## src/rtl/game_flow_ctrl_pkg.sv

```systemverilog
// Shared types and constants for the game flow controller.
//   - state_e    : 3-bit FSM state encoding, also exported on state_o
//   - LIVES_W    : lives counter width
//   - LEVEL_W    : level index width
//   - DEF_*      : default timing / lives constants used as top parameters
package game_ctrl_pkg;

  localparam int LIVES_W = 3;
  localparam int LEVEL_W = 2;

  localparam int DEF_START_LIVES = 3;
  localparam int DEF_DIE_FRAMES  = 60;
  localparam int DEF_DONE_FRAMES = 90;

  typedef enum logic [2:0] {
    IDLE       = 3'd0,
    PLAY       = 3'd1,
    DYING      = 3'd2,
    RESPAWN    = 3'd3,
    LEVEL_DONE = 3'd4,
    GAME_OVER  = 3'd5,
    PAUSED     = 3'd6
  } state_e;

endpackage

```

## src/rtl/game_flow_ctrl_if.sv

```systemverilog
// Bundle between the VGA timing/collision side, the physics block and the
// game flow controller.
//   master : drives frame_start, buttons, collision levels, landing pulse;
//            observes tick/freeze/respawn and game status
//   slave  : the controller (game_flow_ctrl)
// Parameter SCORE_W sets the score bus width.
interface game_flow_ctrl_if #(
  parameter int SCORE_W = 16
);
  import game_ctrl_pkg::*;

  logic               frame_start;
  logic               start_btn;
  logic               pause_btn;
  logic               hazard_hit;
  logic               goal_reached;
  logic               jump_landed_pulse;
  logic               game_tick;
  logic               freeze;
  logic               phys_rst_n;
  logic [2:0]         state_o;
  logic [LIVES_W-1:0] lives;
  logic [LEVEL_W-1:0] level;
  logic [SCORE_W-1:0] score;

  modport master (
    output frame_start, start_btn, pause_btn, hazard_hit, goal_reached,
           jump_landed_pulse,
    input  game_tick, freeze, phys_rst_n, state_o, lives, level, score
  );

  modport slave (
    input  frame_start, start_btn, pause_btn, hazard_hit, goal_reached,
           jump_landed_pulse,
    output game_tick, freeze, phys_rst_n, state_o, lives, level, score
  );

endinterface

```

## src/rtl/game_flow_ctrl_frame_timer.sv

```systemverilog
// Frame counter shared by the DYING and LEVEL_DONE phases.
//   clk, rst     : clock, synchronous active-high reset
//   clear        : zero the count (state entry)
//   frame_start  : one count per video frame
//   limit[6:0]   : terminal frame count
//   done         : 1 while count >= limit
// The count saturates at 127 so a long stay cannot wrap back below limit.
module frame_timer (
  input  logic       clk,
  input  logic       rst,
  input  logic       clear,
  input  logic       frame_start,
  input  logic [6:0] limit,
  output logic       done
);

  logic [6:0] count_q;

  always_ff @(posedge clk) begin
    if (rst || clear) begin
      count_q <= '0;
    end else if (frame_start && (count_q != 7'h7f)) begin
      count_q <= count_q + 7'd1;
    end
  end

  assign done = (count_q >= limit);

endmodule

```

## src/rtl/game_flow_ctrl.sv

```systemverilog
// Game sequencer sitting between VGA timing/collision logic and physics.
//   clk, rst : clock, synchronous active-high reset
//   bus      : game_flow_ctrl_if.slave (frame strobe, buttons, collisions,
//              landing pulse in; game_tick, freeze, phys_rst_n, state_o,
//              lives, level, score out)
// Optional feature macro: GAME_PAUSE_EN (pause button toggles PLAY/PAUSED).
//
// state      | meaning
// IDLE       | waiting for start press
// PLAY       | physics running, collisions and landings evaluated
// DYING      | death animation, counts DIE_FRAMES frames
// RESPAWN    | one-cycle physics reset, then PLAY
// LEVEL_DONE | level-complete pause, counts DONE_FRAMES frames
// GAME_OVER  | status held until start press
// PAUSED     | motion frozen (GAME_PAUSE_EN only)
module game_flow_ctrl
  import game_ctrl_pkg::*;
#(
  parameter int START_LIVES = DEF_START_LIVES,
  parameter int NUM_LEVELS  = 4,
  parameter int DIE_FRAMES  = DEF_DIE_FRAMES,
  parameter int DONE_FRAMES = DEF_DONE_FRAMES,
  parameter int SCORE_W     = 16
) (
  input logic             clk,
  input logic             rst,
  game_flow_ctrl_if.slave bus
);

  state_e             state_q, state_d;
  logic [LIVES_W-1:0] lives_q, lives_d;
  logic [LEVEL_W-1:0] level_q, level_d;
  logic [SCORE_W-1:0] score_q, score_d;
  logic               game_tick_q, freeze_q, phys_rst_n_q, start_prev_q;
  logic               start_edge, timer_clear, timer_done;
  logic [6:0]         timer_limit;

  assign start_edge = bus.start_btn & ~start_prev_q;

`ifdef GAME_PAUSE_EN
  logic pause_prev_q, pause_edge;

  always_ff @(posedge clk) begin
    if (rst) pause_prev_q <= 1'b0;
    else     pause_prev_q <= bus.pause_btn;
  end

  assign pause_edge = bus.pause_btn & ~pause_prev_q;
`else
  logic unused_pause;
  assign unused_pause = bus.pause_btn;
`endif

  // Any state change restarts the shared frame count.
  assign timer_clear = (state_d != state_q);
  assign timer_limit = (state_q == DYING) ? 7'(DIE_FRAMES) : 7'(DONE_FRAMES);

  frame_timer u_frame_timer (
    .clk         (clk),
    .rst         (rst),
    .clear       (timer_clear),
    .frame_start (bus.frame_start),
    .limit       (timer_limit),
    .done        (timer_done)
  );

  always_ff @(posedge clk) begin
    if (rst) begin
      state_q      <= IDLE;
      lives_q      <= LIVES_W'(START_LIVES);
      level_q      <= '0;
      score_q      <= '0;
      game_tick_q  <= 1'b0;
      freeze_q     <= 1'b1;
      phys_rst_n_q <= 1'b0;
      start_prev_q <= 1'b0;
    end else begin
      state_q      <= state_d;
      lives_q      <= lives_d;
      level_q      <= level_d;
      score_q      <= score_d;
      game_tick_q  <= bus.frame_start;
      // Registered from the next state so they line up with state_q.
      freeze_q     <= (state_d != PLAY);
      phys_rst_n_q <= (state_d != RESPAWN);
      start_prev_q <= bus.start_btn;
    end
  end

  always_comb begin
    state_d = state_q;
    lives_d = lives_q;
    level_d = level_q;
    score_d = score_q;
    case (state_q)
      IDLE: begin
        if (start_edge) begin
          lives_d = LIVES_W'(START_LIVES);
          level_d = '0;
          score_d = '0;
          state_d = RESPAWN;
        end
      end
      PLAY: begin
        if (bus.jump_landed_pulse && (score_q != '1)) score_d = score_q + 1'b1;
        // Hazard takes priority over goal when both overlap.
        if (bus.hazard_hit) begin
          lives_d = lives_q - 1'b1;
          state_d = DYING;
        end else if (bus.goal_reached) begin
          state_d = LEVEL_DONE;
        end
`ifdef GAME_PAUSE_EN
        else if (pause_edge) begin
          state_d = PAUSED;
        end
`endif
      end
      DYING: begin
        if (timer_done) state_d = (lives_q == '0) ? GAME_OVER : RESPAWN;
      end
      RESPAWN: state_d = PLAY;
      LEVEL_DONE: begin
        if (timer_done) begin
          level_d = (level_q == LEVEL_W'(NUM_LEVELS - 1)) ? '0 : level_q + 1'b1;
          state_d = RESPAWN;
        end
      end
      GAME_OVER: begin
        if (start_edge) state_d = IDLE;
      end
`ifdef GAME_PAUSE_EN
      PAUSED: begin
        if (pause_edge) state_d = PLAY;
      end
`endif
      default: state_d = IDLE;
    endcase
  end

  assign bus.game_tick  = game_tick_q;
  assign bus.freeze     = freeze_q;
  assign bus.phys_rst_n = phys_rst_n_q;
  assign bus.state_o    = state_q;
  assign bus.lives      = lives_q;
  assign bus.level      = level_q;
  assign bus.score      = score_q;

endmodule

```

## src/flat_wrapper.sv

```systemverilog
// flat-port wrapper written by rule: the top's interface ports become plain ports
module game_flow_ctrl_flat import game_ctrl_pkg::*;
#(
  parameter int START_LIVES = DEF_START_LIVES,
  parameter int NUM_LEVELS  = 4,
  parameter int DIE_FRAMES  = DEF_DIE_FRAMES,
  parameter int DONE_FRAMES = DEF_DONE_FRAMES,
  parameter int SCORE_W     = 16
)
  (clk, rst, bus_frame_start, bus_start_btn, bus_pause_btn, bus_hazard_hit, bus_goal_reached, bus_jump_landed_pulse, bus_game_tick, bus_freeze, bus_phys_rst_n, bus_state_o, bus_lives, bus_level, bus_score);
  game_flow_ctrl_if #(.SCORE_W(SCORE_W)) bus_i ();
  input logic clk;
  input logic rst;
  input wire logic [$bits(bus_i.frame_start)-1:0] bus_frame_start;
  input wire logic [$bits(bus_i.start_btn)-1:0] bus_start_btn;
  input wire logic [$bits(bus_i.pause_btn)-1:0] bus_pause_btn;
  input wire logic [$bits(bus_i.hazard_hit)-1:0] bus_hazard_hit;
  input wire logic [$bits(bus_i.goal_reached)-1:0] bus_goal_reached;
  input wire logic [$bits(bus_i.jump_landed_pulse)-1:0] bus_jump_landed_pulse;
  output wire logic [$bits(bus_i.game_tick)-1:0] bus_game_tick;
  output wire logic [$bits(bus_i.freeze)-1:0] bus_freeze;
  output wire logic [$bits(bus_i.phys_rst_n)-1:0] bus_phys_rst_n;
  output wire logic [$bits(bus_i.state_o)-1:0] bus_state_o;
  output wire logic [$bits(bus_i.lives)-1:0] bus_lives;
  output wire logic [$bits(bus_i.level)-1:0] bus_level;
  output wire logic [$bits(bus_i.score)-1:0] bus_score;
  assign bus_i.frame_start = bus_frame_start;
  assign bus_i.start_btn = bus_start_btn;
  assign bus_i.pause_btn = bus_pause_btn;
  assign bus_i.hazard_hit = bus_hazard_hit;
  assign bus_i.goal_reached = bus_goal_reached;
  assign bus_i.jump_landed_pulse = bus_jump_landed_pulse;
  assign bus_game_tick = bus_i.game_tick;
  assign bus_freeze = bus_i.freeze;
  assign bus_phys_rst_n = bus_i.phys_rst_n;
  assign bus_state_o = bus_i.state_o;
  assign bus_lives = bus_i.lives;
  assign bus_level = bus_i.level;
  assign bus_score = bus_i.score;
  game_flow_ctrl #(.START_LIVES(START_LIVES), .NUM_LEVELS(NUM_LEVELS), .DIE_FRAMES(DIE_FRAMES), .DONE_FRAMES(DONE_FRAMES), .SCORE_W(SCORE_W)) u_core (.clk(clk), .rst(rst), .bus(bus_i));
endmodule
```

## config.mk

```make
export PLATFORM = asap7
export DESIGN_NAME = game_flow_ctrl_flat
export DESIGN_NICKNAME = d
export VERILOG_FILES = /design/src/rtl/game_flow_ctrl_pkg.sv /design/src/rtl/game_flow_ctrl_if.sv /design/src/rtl/game_flow_ctrl_frame_timer.sv /design/src/rtl/game_flow_ctrl.sv /design/src/flat_wrapper.sv
export SDC_FILE = /design/constraint.sdc
export NUM_CORES = 1
export LEC_CHECK = 0
export ABC_AREA = 1
export BUFFER_PORTS_ARGS = -buffer_cell BUFx2_ASAP7_75t_R
export CORE_ASPECT_RATIO = 0.8
export CORE_MARGIN = 1
export CORE_UTILIZATION = 35
export CORNER = TC
export DETAILED_ROUTE_END_ITERATION = 6
export PLACE_DENSITY = 0.63
export SYNTH_ARGS = -nofsm -noshare
export SYNTH_HDL_FRONTEND = slang
export SYNTH_SLANG_ARGS = --single-unit
```

## constraint.sdc

```tcl
# times in ps, capacitances in fF
create_clock -name clk -period 573 [get_ports clk]
set_input_delay 85.95 -clock clk [delete_from_list [all_inputs] [get_ports clk]]
set_output_delay 85.95 -clock clk [all_outputs]
set_load 3 [all_outputs]
```

==> results.md <==
* CP arrival at 448 ps
* FF+latch area at 10.21 um2
* Clock transition at the registers of the reported paths at 23 ps
* Maximum vdd drop at 1.524 mV
* Fmax at 2.504 GHz
* Fillers at 499
* Routed Antenna Nets at 0
* Clock Path Buffers at 2
* Syn. warnings at 1
* I/O Buffers at 33
* Core ar. at 95.64 um2
* Area of the die at 142.7 um2
* DR vias/cell at 6.312
* H-tree levels at 2
* GP Congestion at 0.5203
* Setup violators final at 0
* Hold Buf Count CTS at 0
* Leakage at 0.03216 uW
* Largest net degree at the start of global routing at 22
* Worst r2r dst: u_core.u_frame_timer.count_q[4]
* Hold depth at 2
* Max-Slew Margin vs Limit at 33.36%
* Post-synthesis register bit count at 35
* Main synth FF type: DFFHQNx1
* Setup Buffers After CTS at 0
* Multi-input gate area at 21.33 um2
* Crit start category: flop
* Fin. max-slew vios at 0
* First-pass GRT wire length at 1011 um
* Setup TNS at 0 ps
* Worst-Skew Late Latency at 56 ps
* Outcome: completed
* Worst R2R Path Depth at 6
* Asr flop ratio synth at 0%
* Drt wl/cell at 1.682 um
* Vias at 2304
* Worst Hold Path EP: u_core.start_prev_q
* Yosys cell types at 30
* P per Cell Area at 4151 nW/um2
* Core Util, Final at 40.55%
* Grt ovf at 0
* Post-route cell area at 38.78 um2
* Cell Area, Synth at 34.54 um2
* Placed instance area at 37.95 um2
* Mean Syn Cell Area at 0.1279 um2
* Sequential area share after synthesis at 29.55%
* Sw Share at 31.28%
* Initial Util at 36.11%
* Worst clock skew at 3.590 ps
* Critical path class: reg2reg
* Crit share post-route at 69.70%
* Root Buffer: BUFx4
* Drt initial violations at 33
* Req. time, crit path at 621 ps
* Slew @ Worst Pin at 213.2 ps
* Top cells by area, synth: DFFHQNx1 (30%), NAND3x1 (9.3%), AOI21x1 (7.8%), OAI21x1 (6.4%), NAND2x1 (5.8%)
* Switch Pwr at 50.37 uW
* Overall die height at 10.89 um
* Drc violations at 0
* Share of layout cells above drive strength 1 at 26.91%
* Syn nets at 278
* Final WL at 614 um
* Hold/Removal Path Class: in2reg
* Gates resized, CTS repair at 0
* Cells after synthesis at 270
* Worst Setup End Kind: flop
* Flop2flop setup slack at 174 ps
* CTS buffer count at 5
* R2r startpoint: u_core.bus.state_o[1]
* Die width at 13.11 um
* Max-cap viol count at 0
* Sequential share of power at 48.0%
* RSZ-0062 raised after global routing: false
* Fin. Hold Viols at 0
* Final net count at 309
* Ant diodes at 0
* Number of global-route vias before repair at 2155
* Pint at 110.6 uW
* Cells after DPL at 358
* Post-synth top area share at 29.55%
* Crit Path Max Fanout at 18
* Row count at 32
* Fin cells at 365
* Area grow syn2layout at 12.28%
* Worst Hold Launch: bus_start_btn
* Clock sinks at 35
* GRT Total Usage at 5.528%
* IO Count at 35
* Detailed Place HPWL at 464 um
* Comb pwr share at 20.3%
* Clock power share at 31.7%
* TritonCTS clock tree: built
* DRT Pass-1 Iters at 4
* Minimum clock period at 399.4 ps
* Post-synth top area cell: DFFHQNx1
sequential cells by signal, summed over array words and instances (netlist names):
name and count:
u_core.u_frame_timer.count_q 7, u_core.start_prev_q 1, u_core.bus.game_tick 1, u_core.bus.state_o 3, u_core.bus.lives 3, u_core.bus.freeze 1, u_core.bus.level 2, u_core.bus.score 16
u_core.bus.phys_rst_n 1
cell families after synthesis:
| family | count (synthesis) | synth area share, % |
|---|---|---|
| simple gates | 109 | 37.61 |
| buf+inv | 54 | 8.696 |
| xor+xnor | 6 | 2.786 |
| compound gates | 66 | 21.36 |
| flops | 35 | 29.55 |
power groups by stage:
| stage | Sequential, uW | Clock (uW) | Combinational, uW |
|---|---|---|---|
| after detailed placement | 80.3 | 0 | 32.9 |
| after CTS | 77.3 | 51.7 | 33.0 |
| final | 77.2 | 51.1 | 32.7 |
| after floorplan | 78.9 | 0 | 30.2 |
| after global placement | 80.3 | 0 | 32.8 |
| after global routing | 77.4 | 53.8 | 34.5 |
layout by cell type, fill, tap and decap left out, drive strengths merged:
master,count
AO21,11
AOI211,1
OR4,1
DFFHQN,35
XOR2,5
AND4,1
AND2,7
NAND2,25
BUF,41
NOR3,11
NOR2,21
NAND3,23
OAI21,19
AOI221,1
XNOR2,1
AND3,17
OA21,10
AOI21,23
AO32,1
INV,44
OR3,3
critical path, stage by stage (launching register included):
cell and delay (ps):
DFFHQNx1 87, AND4x1 87, INVx2 78, NAND3x1 53, AOI21x1 21, NAND2x2 41
NOR3x1 20
synth_stat cells, types with 2 or more instances:
| library cell | n |
|---|---|
| NAND3x2 | 3 |
| BUFx2 | 5 |
| OR3x1 | 3 |
| INVx2 | 6 |
| AO21x1 | 11 |
| NOR3x2 | 2 |
| AND3x1 | 17 |
| AOI21x1 | 23 |
| BUFx3 | 2 |
| NOR3x1 | 9 |
| BUFx6f | 2 |
| DFFHQNx1 | 35 |
| OA21x2 | 10 |
| NOR2x1 | 18 |
| NAND2x2 | 2 |
| NAND3x1 | 20 |
| INVx1 | 37 |
| AND2x2 | 7 |
| NAND2x1 | 23 |
| OAI21x1 | 19 |
| NOR2x2 | 3 |
| XOR2x2 | 5 |
worst max-delay path by stage:
stage                                 endpoint  depth (start not counted)  slack [ps]                  start
2_1_floorplan              u_core.bus.score[9]                         11         236    u_core.bus.score[0]
3_3_place_gp   u_core.u_frame_timer.count_q[3]                          8         153          bus_start_btn
3_5_place_dp   u_core.u_frame_timer.count_q[4]                          8         150          bus_start_btn
4_1_cts        u_core.u_frame_timer.count_q[4]                          6         171  u_core.bus.state_o[1]
5_1_grt        u_core.u_frame_timer.count_q[4]                          6         153  u_core.bus.state_o[1]
6_report       u_core.u_frame_timer.count_q[4]                          6         174  u_core.bus.state_o[1]
per-layer routing:
metal	wire length (um)	track usage, %
M6	0	0
M5	22	2.051
M3	264	9.421
M7	0	0
M4	51	2.087
M2	276	13.73
through the flow:
stage                     setup WS (ps)  hold WS [ps]  power (uW)
final                             173.6         50.55       161.0
after CTS                         170.8         49.44       162.0
after global placement            153.4         60.32       113.1
after floorplan                   235.7         57.95       109.1
after detailed placement          149.9         61.58       113.1
after global routing              153.2         48.05       165.7
area by class of cell:
class,count,share of cell area [%]
sequential,35,26.32
multi-input combinational,181,55.00
inverter,44,5.301
timing repair buffer,34,6.429
clock buffer,7,2.143
tap,64,4.812
(Power assumes the default switching activity.)
